### config.mk
export PLATFORM = asap7
export DESIGN_NAME = ha_array_row_accumulator
export DESIGN_NICKNAME = d
export VERILOG_FILES = /design/src/rtl/ha_array_row_accumulator.sv
export SDC_FILE = /design/constraint.sdc
export NUM_CORES = 1
export LEC_CHECK = 0
export BUFFER_PORTS_ARGS = -buffer_cell BUFx2_ASAP7_75t_R
export CELL_PAD_IN_SITES_DETAIL_PLACEMENT = 1
export CELL_PAD_IN_SITES_GLOBAL_PLACEMENT = 1
export CORE_ASPECT_RATIO = 0.6
export CORE_MARGIN = 1.5
export CORE_UTILIZATION = 40
export CORNER = BC
export CTS_BUF_LIST = BUFx4_ASAP7_75t_R BUFx8_ASAP7_75t_R
export DETAILED_ROUTE_END_ITERATION = 8
export PLACE_DENSITY = 0.78
export REMOVE_ABC_BUFFERS = 1
export SLEW_MARGIN = 20
export SYNTH_ARGS = -nofsm -noshare
export SYNTH_HDL_FRONTEND = slang
export SYNTH_SLANG_ARGS = --single-unit
export TNS_END_PERCENT = 30
### constraint.sdc
# times in ps, capacitances in fF
create_clock -name clk -period 490 [get_ports clk]
set_input_delay 98 -clock clk [delete_from_list [all_inputs] [get_ports clk]]
set_output_delay 98 -clock clk [all_outputs]
set_load 1 [all_outputs]
### src/rtl/ha_array_row_accumulator.sv
// Multi-cycle reducer: captures the four half-adder row pairs, sums ROWS_PER_CYCLE
// shifted rows per cycle into a wrapping accumulator, then offers the product.
module ha_array_row_accumulator #(
   parameter int PROD_W         = 16,
   parameter int ROWS_PER_CYCLE = 1
) (
   input  logic              clk,
   input  logic              rst_n,
   input  logic              in_valid,
   output logic              in_ready,
   input  logic [6:0]        ha_array_0_b,
   input  logic [8:0]        ha_array_0_t,
   input  logic [6:0]        ha_array_1_b,
   input  logic [8:0]        ha_array_1_t,
   input  logic [6:0]        ha_array_2_b,
   input  logic [8:0]        ha_array_2_t,
   input  logic [6:0]        ha_array_3_b,
   input  logic [8:0]        ha_array_3_t,
   output logic              out_valid,
   input  logic              out_ready,
   output logic [PROD_W-1:0] product,
   output logic              out_ovf
);

   localparam int         NROWS    = 4;
   localparam logic [1:0] CNT_STEP = 2'(ROWS_PER_CYCLE);
   localparam logic [1:0] LAST_CNT = 2'(NROWS - ROWS_PER_CYCLE);

   typedef enum logic [1:0] {IDLE, ACC, OUT} state_t;

   state_t              state_reg, state_next;
   logic [1:0]          cnt_reg, cnt_next;
   logic [PROD_W-1:0]   acc_reg, acc_next;
   logic                ovf_reg, ovf_next;
   logic [PROD_W-1:0]   product_reg, product_next;
   logic                out_ovf_reg, out_ovf_next;
   logic                capture;

   logic [6:0]          b_in  [NROWS];
   logic [8:0]          t_in  [NROWS];
   logic [6:0]          b_reg [NROWS];
   logic [8:0]          t_reg [NROWS];
   logic [9:0]          row_val  [NROWS];
   logic [15:0]         row_wide [NROWS];
   logic [PROD_W-1:0]   row_term [NROWS];

   logic [PROD_W-1:0]   acc_chain;
   logic                ovf_chain;
   logic [PROD_W:0]     sum;
   logic [1:0]          idx;

   assign b_in[0] = ha_array_0_b;
   assign b_in[1] = ha_array_1_b;
   assign b_in[2] = ha_array_2_b;
   assign b_in[3] = ha_array_3_b;
   assign t_in[0] = ha_array_0_t;
   assign t_in[1] = ha_array_1_t;
   assign t_in[2] = ha_array_2_t;
   assign t_in[3] = ha_array_3_t;

   // Per-row capture and row weighting: R_k = t + 4*b, placed at bit 2k.
   generate
      for (genvar gi = 0; gi < NROWS; gi++) begin : g_row
         always_ff @(posedge clk or negedge rst_n) begin
            if (!rst_n) begin
               b_reg[gi] <= '0;
               t_reg[gi] <= '0;
            end else if (capture) begin
               b_reg[gi] <= b_in[gi];
               t_reg[gi] <= t_in[gi];
            end
         end

         assign row_val[gi]  = 10'(t_reg[gi]) + {1'b0, b_reg[gi], 2'b00};
         assign row_wide[gi] = {6'b0, row_val[gi]} << (2 * gi);
         assign row_term[gi] = PROD_W'(row_wide[gi]);
      end
   endgenerate

   // Chained PROD_W+1 bit adders; any carry out of the top bit sets the sticky flag.
   always_comb begin
      acc_chain = acc_reg;
      ovf_chain = ovf_reg;
      sum       = '0;
      idx       = '0;
      for (int j = 0; j < ROWS_PER_CYCLE; j++) begin
         idx       = cnt_reg + 2'(j);
         sum       = {1'b0, acc_chain} + {1'b0, row_term[idx]};
         ovf_chain = ovf_chain | sum[PROD_W];
         acc_chain = sum[PROD_W-1:0];
      end
   end

   always_comb begin
      state_next   = state_reg;
      cnt_next     = cnt_reg;
      acc_next     = acc_reg;
      ovf_next     = ovf_reg;
      product_next = product_reg;
      out_ovf_next = out_ovf_reg;
      capture      = 1'b0;
      in_ready     = 1'b0;
      out_valid    = 1'b0;
      case (state_reg)
         IDLE: begin
            in_ready = 1'b1;
            if (in_valid) begin
               capture    = 1'b1;
               acc_next   = '0;
               ovf_next   = 1'b0;
               cnt_next   = '0;
               state_next = ACC;
            end
         end
         ACC: begin
            acc_next = acc_chain;
            ovf_next = ovf_chain;
            cnt_next = cnt_reg + CNT_STEP;
            // Publish on the final add so product is valid as soon as OUT is entered.
            if (cnt_reg == LAST_CNT) begin
               product_next = acc_chain;
               out_ovf_next = ovf_chain;
               state_next   = OUT;
            end
         end
         OUT: begin
            out_valid = 1'b1;
            if (out_ready) begin
               state_next = IDLE;
            end
         end
         default: begin
            state_next = IDLE;
         end
      endcase
   end

   always_ff @(posedge clk or negedge rst_n) begin
      if (!rst_n) begin
         state_reg   <= IDLE;
         cnt_reg     <= '0;
         acc_reg     <= '0;
         ovf_reg     <= 1'b0;
         product_reg <= '0;
         out_ovf_reg <= 1'b0;
      end else begin
         state_reg   <= state_next;
         cnt_reg     <= cnt_next;
         acc_reg     <= acc_next;
         ovf_reg     <= ovf_next;
         product_reg <= product_next;
         out_ovf_reg <= out_ovf_next;
      end
   end

   assign product = product_reg;
   assign out_ovf = out_ovf_reg;

endmodule
# Yosys cells after proc, flatten, opt, wreduce, memory -nomap -nowiden
# Cells that the tools add are included.
[op_classes]
add_sub_neg = 6
n_lt_le_gt_ge = 1
eq_ne = 6
muxes = 17
n_bitwise = 2
n_reduce_logical = 5
[op_table]
columns = ["cell", "count"]
rows = [
  ["16-bit 2-to-1 mux", 3],
  ["9-bit by 9-bit adder with 10-bit output", 4],
  ["16-bit binary-select mux with 2-bit select", 1],
  ["16-bit case mux with 2 select lines", 1],
  ["16-bit by 16-bit adder with 17-bit output", 1],
  ["2-bit 2-to-1 mux", 4],
  ["2-bit inequality test (second input constant)", 3],
  ["2-bit case mux with 3 select lines", 1],
  ["1-bit 2-to-1 mux", 5],
  ["2-bit == test (second input constant)", 2],
  ["2-bit case mux with 2 select lines", 1],
  ["2-bit AND reduction", 2],
  ["3-bit >= comparator (second input constant)", 1],
  ["2-bit NOT with 3-bit output", 1],
  ["3-bit AND reduction", 1],
  ["2-bit by 1-bit adder with 2-bit output (second input constant)", 1],
  ["2-bit by 1-bit == test with 1-bit output (second input constant)", 1],
  ["2-bit logical NOT", 1],
  ["1-bit case mux with 2 select lines", 1],
  ["2-bit nonzero test", 1],
  ["1-bit OR", 1],
]
[totals]
register_bits = 102
word_cells = 51

# Longest topological paths before layout
# Gate-level depths: netlist (run 1).
[depth]
ltp_word = 7
depth_mapped = 17
ltp_nobuf = 17

# Worst setup path after synthesis (run 1)
# OpenSTA, ideal clock, no wires.
[synth_path]
kind = "flip-flop to flip-flop"
from = "register b_reg[0] in the netlist's numbering"
to = "register product_reg[15] (netlist: product[15])"
setup_time_ps = 5.9
t_arrival_ps = 389.4
slack_ps = 94.7
stages_incl_launch_ff = 16
path_buffers = 0
synth_period_minus_slack_ps = 395.3
cell_sequence = "DFFASRHQNx1 > OR2x2 > FAx1 > INVx1 > MAJx2 > MAJx2 > MAJx2 > MAJx2 > FAx1 > INVx1 > OR3x1 > AO21x1 > AO32x1 > AO21x2 > OR3x1 > OA211x2"
[synth_between]
elab_chain_cells = 5
[synth_lines]
columns = ["element", "line_no", "source"]
rows = [
  ["from (decl)", "41", "logic [6:0] b_reg [NROWS];"],
  ["from (signal, indexed assignment)", "69", "b_reg[gi] <= b_in[gi];"],
  ["9-bit by 9-bit adder with 10-bit output", "74", "assign row_val[gi] = 10'(t_reg[gi]) + {1'b0, b_reg[gi], 2'b00};"],
  ["16-bit binary-select mux with 2-bit select", "88", "sum = {1'b0, acc_chain} + {1'b0, row_term[idx]};"],
  ["16-bit 2-to-1 mux (implied by the code) (2 in series)", "88", ""],
  ["16-bit by 16-bit adder with 17-bit output", "88", ""],
  ["to (signal assigned)", "151", "product_reg <= product_next;"],
  ["to (decl)", "35", "logic [PROD_W-1:0] product_reg, product_next;"],
]
# Every way passes these cells. The select of a mux whose other input is x is not followed.
# A chain may end at the register's enable or synchronous reset.

# Worst setup path in the final report (run 1)
[layout_path]
from = "register t_reg[29] in the netlist's numbering"
to = "register product_reg[15] (netlist: product[15])"
[layout_between]
elab_chain_cells = 5
[layout_lines]
columns = ["element", "line_no", "source"]
rows = [
  ["from (decl)", "42", "logic [8:0] t_reg [NROWS];"],
  ["from (signal, indexed assignment)", "70", "t_reg[gi] <= t_in[gi];"],
  ["9-bit by 9-bit adder with 10-bit output", "74", ""],
  ["16-bit binary-select mux with 2-bit select", "88", ""],
  ["16-bit 2-to-1 mux (implied by the code) (2 in series)", "88", ""],
  ["16-bit by 16-bit adder with 17-bit output", "88", ""],
]
# Every way passes these cells. The select of a mux whose other input is x is not followed.

==> results.ini, run 1 <==
[sta]
report.final.slew_viol_count = 0
clock_skew_ps = 4.76
slew_headroom_pct = 31.0
final.period_utilization_pct = 85.3
fmax_ghz = 2.39
setup_viol = 0
tightestPinTransition_ps = 221
setup-tns-final_ps = 0
fin_crit_ps = 418
hold_violations = 0
whs_ps = 40.0
rsz0062_at_grt = false

[synth]
syn-cell-area_um2 = 99.1
synth_common_cells = DFFASRHQNx1 (102), AO21x1 (93), NOR2x1 (79)
syn_avg_cell_area_um2 = 0.144
yosys.cell_types.count = 44
async_flop_share_pct = 100
ys_ff_latch = 102
synth_top_area_share_pct = 39.0
synthFlopType = DFFASRHQNx1
ys_seq_area_share_pct = 39.0
yosysMostFrequentCell = DFFASRHQNx1
synth_top_cell_by_area = DFFASRHQNx1
yosys-top-cells-area = DFFASRHQNx1 (39%), AO21x1 (8.2%), NOR2x1 (7.0%)
ys_warn_count = 1
synth_cells = 690

[global_routing]
overflow = 0
grt_usage_pct = 7.26
grt_pass1_wl_um = 3290
grt_max_degree = 87
first_global_vias = 6187

[critical_path]
critical_path.max_stage_delay_ps = 54
critPathLaunchType = flip-flop
timing.rr.end = product[15]
r2r_start = t_reg[29]
critPathTopFamily = compound AO/OA/AOI/OAI gates
end_kind = flip-flop
crit_path_frequent_cell = AO221x1
crit_required_ps = 537
critPathBufInv = 1
crit_arrival_ps = 465
crit_chain = NOR2x1 -> FAx1 -> XNOR2x2 -> XNOR2x2 -> AO32x1 -> INVx1 -> FAx1 -> AO21x1 -> AO221x1 -> AO221x1 -> OA211x2 -> AO221x1 -> AO21x2 -> OR3x1 -> OA211x2
r2r_slack_ps = 72
cpMaxStageDelayCell = DFFASRHQNx1
crit_type = reg2reg
r2r_cells = 15
path_max_fanout = 4

[routing]
vias_per_cell = 7.36
wl_m2_um = 987
route.m4.wl_um = 210
wl_per_cell_um = 2.22
highest_layer = M5
antenna_left = 0
finalWirelength_um = 2090
first_pass_iters = 4
drt_iter0_drc = 207
num_vias = 6936
drcViolationCount = 0
m3RoutedLength_um = 842

[cts]
cts_sinks = 102
clock_path_buffers = 2
numCtsBuffers = 9
cts-root-buf = BUFx4
cts_resized = 0
clk_latency_ps = 53
cts_setup_buffers = 0
path_clk_slew_ps = 24
ctsHoldBuffers = 0
cts_tree = done
ctsHtreeMaxLevel = 3

[layout]
diodes = 0
largest_reg_flops = 36
design_area_um2 = 111
area_growth_pct = 12.2
fin_nets = 928
drive_gt1_share_pct = 34.0

[placed_design]
io_buffers = 86
place_congestion = 0.571
placed_area_um2 = 110
dp_hpwl_um = 1620

[die]
die_y_um = 15.2
ios = 87
fp-row-count = 44
initial_utilization_pct = 41.1
core_area_um2 = 241
die_area_um2 = 354
die_w_um = 23.3

[worst_hold_path]
hold_end = ovf_reg
hp-class = reg2reg
hold_depth = 1
min_from = ovf_reg

[outcome]
outcome = complete, no violations

[run]
cap_violations = 0

## per-layer routing
metal	GRT usage [%]	up-vias
M1	-	2557
M2	19.9	3957
M3	11.6	361
M4	2.75	61
M5	1.62	0
M6	0	0
M7	0	-
## area by class of cell
type                            count  area [µm²]
Tie cell                          102        4.46
Clock buffer                       10        1.09
Fill cell                        1551         130
Tap cell                           88        2.57
Clock inverter                      6       0.539
Timing Repair Buffer               92        6.85
Sequential cell                   102        38.7
Multi-Input combinational cell    495        54.9
Inverter                           48        2.11
## worst max path at each step
stage	cells after the start	from	endpoint
3_3_place_gp	15	t_reg[2]	product[15]
3_5_place_dp	15	t_reg[2]	product[15]
2_1_floorplan	3	in_valid	b_reg[0]
6_report	15	t_reg[29]	product[15]
5_1_grt	15	b_reg[0]	product[15]
4_1_cts	15	t_reg[29]	product[15]
## through the flow
step / util [%] / instances / setup WS [ps]
6_report: 46.1 / 943 / 71.8
3_3_place_gp: 45.4 / 927 / 84.2
5_1_grt: 46.1 / 943 / 58.0
3_5_place_dp: 45.4 / 927 / 79.6
4_1_cts: 46.1 / 943 / 73.6
2_1_floorplan: - / 747 / 17.3
## logic make-up (layout without fill, tap and decap cells)
kind of cell    after synthesis  count (layout)  synth area share [%]
compound gates              210             210                  23.4
simple gates                205             205                  18.9
flops                       102             102                  39.0
buf+inv                      92             156                  5.68
xor+xnor                     55              55                  8.96
fa+ha+maj                    25              25                  4.04
other cells                   1             102                0.0441
## layout by cell type (no fill, tap or decap), drive strengths merged, types with 5 or more instances in the layout
| master | n |
|---|---|
| DFFASRHQN | 102 |
| TIEHI | 102 |
| BUF | 102 |
| AO21 | 94 |
| NOR2 | 79 |
| INV | 54 |
| XNOR2 | 43 |
| AND2 | 33 |
| OA21 | 28 |
| NAND2 | 23 |
| OR3 | 21 |
| OR2 | 19 |
| MAJ | 15 |
| OAI21 | 14 |
| OAI22 | 14 |
| OA211 | 13 |
| XOR2 | 12 |
| AOI21 | 11 |
| AND3 | 11 |
| FA | 10 |
| OR4 | 7 |
| AO32 | 6 |
| AO221 | 6 |
| OA222 | 5 |
Power of run 1 is not shown: default switching activity piles up to over one toggle a cycle in this logic, so the estimate is an artifact.
==> inputs of run 2 (changes only) <==
Settings changed: CORE_UTILIZATION 40 to 49, PLACE_DENSITY 0.78 to 0.91.
==> run 2 against run 1 <==
Against the previous run: fmax fell by 0.25%; clock skew down 0.44 ps; global-route usage grew 1.4 points.
==> results.ini, run 2 (synthesis results as in run 1) <==
[layout]
stdcell_count = 934
fin_nets = 928
largest_reg_flops = 36
fin_util_pct = 56.2
area_growth_pct = 12.1
diodes = 0
drive_gt1_share_pct = 34.0
final_cell_mix = DFFASRHQNx1 (102), TIEHIx1 (102), AO21x1 (93)

[critical_path]
r2r_start = b_reg[0]
crit_type = reg2reg
critPathLaunchType = flip-flop
end_kind = flip-flop
timing.rr.end = product[15]
crit_end = product[15]
r2r_cells = 15
crit_start = b_reg[0]
crit_arrival_ps = 465
path_max_fanout = 5
r2r_slack_ps = 71
crit_required_ps = 536

[global_routing]
grt_pass1_wl_um = 3370
first_global_vias = 6338
grt_max_degree = 103
overflow = 0
grt_usage_pct = 8.68

[cts]
path_clk_slew_ps = 22
cts_sinks = 102
clock_path_buffers = 2
cts-root-buf = BUFx4
ctsHoldBuffers = 0
cts_setup_buffers = 0
cts_tree = done
ctsHtreeMaxLevel = 3
cts_resized = 0
clk_latency_ps = 51
numCtsBuffers = 9

[sta]
rsz0062_at_grt = false
setup-tns-final_ps = 0
fmax_ghz = 2.39
setup_viol = 0
final.period_utilization_pct = 85.6
tightestPinTransition_ps = 246
fin_crit_ps = 419
slew_headroom_pct = 23.3
report.final.slew_viol_count = 0
clock_skew_ps = 4.32
hold_violations = 0

[die]
fp-row-count = 40
initial_utilization_pct = 50.1
die_area_um2 = 299
ios = 87
die_y_um = 14.0
die_w_um = 21.4
core_area_um2 = 198

[outcome]
outcome = complete, no violations

[placed_design]
placed_cells = 919
place_congestion = 0.582
dp_hpwl_um = 1630
io_buffers = 86

[routing]
num_vias = 6939
antenna_left = 0
wl_per_cell_um = 2.27
drcViolationCount = 0
vias_per_cell = 7.43
finalWirelength_um = 2120
drt_iter0_drc = 197
first_pass_iters = 3

[run]
cap_violations = 0

[worst_hold_path]
hp-class = reg2reg

[run 2: cell count changes in the layout (fill, tap and decap cells not counted)]
cell / before / now
INVx4: 3 / 0
INVx5: 2 / 0
BUFx4: 9 / 11
INVx3: 1 / 0
BUFx8: 1 / 4
[run 2: worst min path at each step]
stage	startpoint	end	slack (ps)	cells after the start
final	product[9]	product[9]	39	1
after global routing	product[9]	product[9]	40	1
after CTS	product[9]	product[9]	40	1
after detailed placement	ovf_reg	ovf_reg	39	1
after global placement	ovf_reg	ovf_reg	39	1
after floorplan	ovf_reg	ovf_reg	37	1
[run 2: critical path: stages, from the launching register on]
cell and delay, ps:
DFFASRHQNx1 52, OR2x2 23, FAx1 15, INVx1 16, MAJx2 23, MAJx2 22
MAJx2 21, MAJx2 21, FAx1 50, INVx1 25, OR3x1 30, AO21x1 20
AO32x1 23, AO21x2 24, OR3x1 21, OA211x2 27
[run 2: metal layers]
layer	part of all wire (%)	track usage [%]	vias to the layer above	wire length, µm
M1	-	-	2554	-
M2	44	23.3	3909	924
M3	43	14.7	421	912
M4	11	3.10	55	234
M5	2.5	1.72	0	53
M6	0	0	0	0
M7	0	0	-	0
[run 2: cell type report]
class / count / area [µm²]
repair buffers: 92 / 6.85
well taps: 80 / 2.33
flip-flops and latches: 102 / 38.7
inverters: 48 / 2.11
tie cells: 102 / 4.46
clock buffers: 15 / 1.82
fillers: 1401 / 86.5
multi-input cells: 495 / 54.9
[run 2: stage by stage]
| step | instance area [µm²] | setup slack, ps | hold WS [ps] |
|---|---|---|---|
| 2_1_floorplan | 100 | 17.3 | 36.6 |
| 3_3_place_gp | 109 | 85.2 | 38.7 |
| 3_5_place_dp | 109 | 76.4 | 38.9 |
| 4_1_cts | 111 | 71.6 | 39.6 |
| 5_1_grt | 111 | 59.6 | 40.4 |
| 6_report | 111 | 70.8 | 39.2 |
Power of run 2 is left out for the same reason.
==> inputs of run 3 (changes only) <==
Settings changed: BUFFER_PORTS_ARGS -buffer_cell BUFx2_ASAP7_75t_R to -buffer_cell BUFx3_ASAP7_75t_R.
==> run 3 against run 2 <==
Against the previous run: sequential share of layout area down 0.36 points; sequential cell count did not move; register-to-register slack worse by 5 ps; critical endpoint unchanged; largest cell class unchanged; highest routed layer is now M6.
==> results.ini, run 3 (synthesis results as in run 1) <==
[critical_path]
timing.rr.end = product[15]
r2r_cells = 15
r2r_slack_ps = 66
crit_start = t_reg[2]
end_kind = flip-flop
critPathLaunchType = flip-flop
crit_type = reg2reg
r2r_start = t_reg[2]
crit_arrival_ps = 470
path_max_fanout = 5
crit_required_ps = 536

[global_routing]
m4_usage_pct = 2.99
grt_usage_pct = 8.59
grt_use_m3_pct = 15.1
use_m2_pct = 22.4
first_global_vias = 6445
top_usage_layer = M2
grt_pass1_wl_um = 3340
grt_max_degree = 87
overflow = 0

[routing]
num_vias = 6987
wl_m2_um = 916
vias_per_cell = 7.47
finalWirelength_um = 2130
wl_per_cell_um = 2.27
drcViolationCount = 0
antenna_left = 0
m3RoutedLength_um = 917
drt_iter0_drc = 188
first_pass_iters = 4
route.m4.wl_um = 235

[worst_hold_path]
min_from = ovf_reg
hold_end = ovf_reg
hold_depth = 1
hp-class = reg2reg

[cts]
ctsHoldBuffers = 0
clock_path_buffers = 2
numCtsBuffers = 9
cts_resized = 0
clk_latency_ps = 52
cts-root-buf = BUFx4
cts_tree = done
cts_setup_buffers = 0
ctsHtreeMaxLevel = 3
path_clk_slew_ps = 23
cts_sinks = 102

[die]
initial_utilization_pct = 50.1
fp-row-count = 40
die_w_um = 21.4
core_area_um2 = 198
die_y_um = 14.0
die_area_um2 = 299
ios = 87

[sta]
setup_viol = 0
clock_skew_ps = 5.29
report.final.slew_viol_count = 0
whs_ps = 39.0
hold_violations = 0
final.period_utilization_pct = 86.5
fmax_ghz = 2.36
tightestPinTransition_ps = 248
setup-tns-final_ps = 0
rsz0062_at_grt = false
worst_slack_ps = 65.9
fin_crit_ps = 424
slew_headroom_pct = 22.5

[run]
cap_violations = 0

[layout]
nFillCells = 1393
final_cell_mix = DFFASRHQNx1 (102), TIEHIx1 (102), AO21x1 (93)
area_growth_pct = 13.3
design_area_um2 = 112
largest_reg_flops = 36
diodes = 0
fin_nets = 928
drive_gt1_share_pct = 34.0

[placed_design]
place_congestion = 0.588
dp_hpwl_um = 1630
io_buffers = 86
placed_area_um2 = 111
detailedPlace.worstSlack_ps = 74.7

[outcome]
outcome = complete, no violations

run 3: through the flow:
stage,cells,util (%)
global route,935,56.8
detailed placement,919,55.9
floorplan,747,-
global placement,919,55.9
CTS,935,56.8
finish,935,56.8
run 3: cell type report:
type	instances	area (µm²)	share of cell area, %
clock buffers	12	1.37	1.22
clock inverters	4	0.365	0.325
inverters	48	2.11	1.88
multi-input cells	495	54.9	48.9
flip-flops and latches	102	38.7	34.4
well taps	80	2.33	2.08
tie cells	102	4.46	3.97
repair buffers	92	8.11	7.22
run 3: per-layer routing:
| metal | share of wire (%) | vias to the layer above |
|---|---|---|
| M1 | - | 2556 |
| M5 | 2.4 | 2 |
| M2 | 43 | 3956 |
| M4 | 11 | 60 |
| M7 | 0 | - |
| M6 | 0.14 | 0 |
| M3 | 43 | 413 |
run 3: worst max-delay path by stage:
stage | end | depth (start not counted)
floorplan | b_reg[0] | 3
global placement | product[15] | 15
detailed placement | product[15] | 15
CTS | product[15] | 15
global route | product[15] | 15
finish | product[15] | 15
run 3: worst max-delay path: stages, from the launching register on:
cell	delay (ps)
DFFASRHQNx1	53
OR2x2	22
FAx1	15
INVx1	16
MAJx2	23
MAJx2	21
MAJx2	20
MAJx2	21
FAx1	51
INVx1	26
OR3x1	31
AO21x1	20
AO32x1	23
AO21x2	24
OR3x1	22
OA211x2	27
Power of run 3 is left out for the same reason.
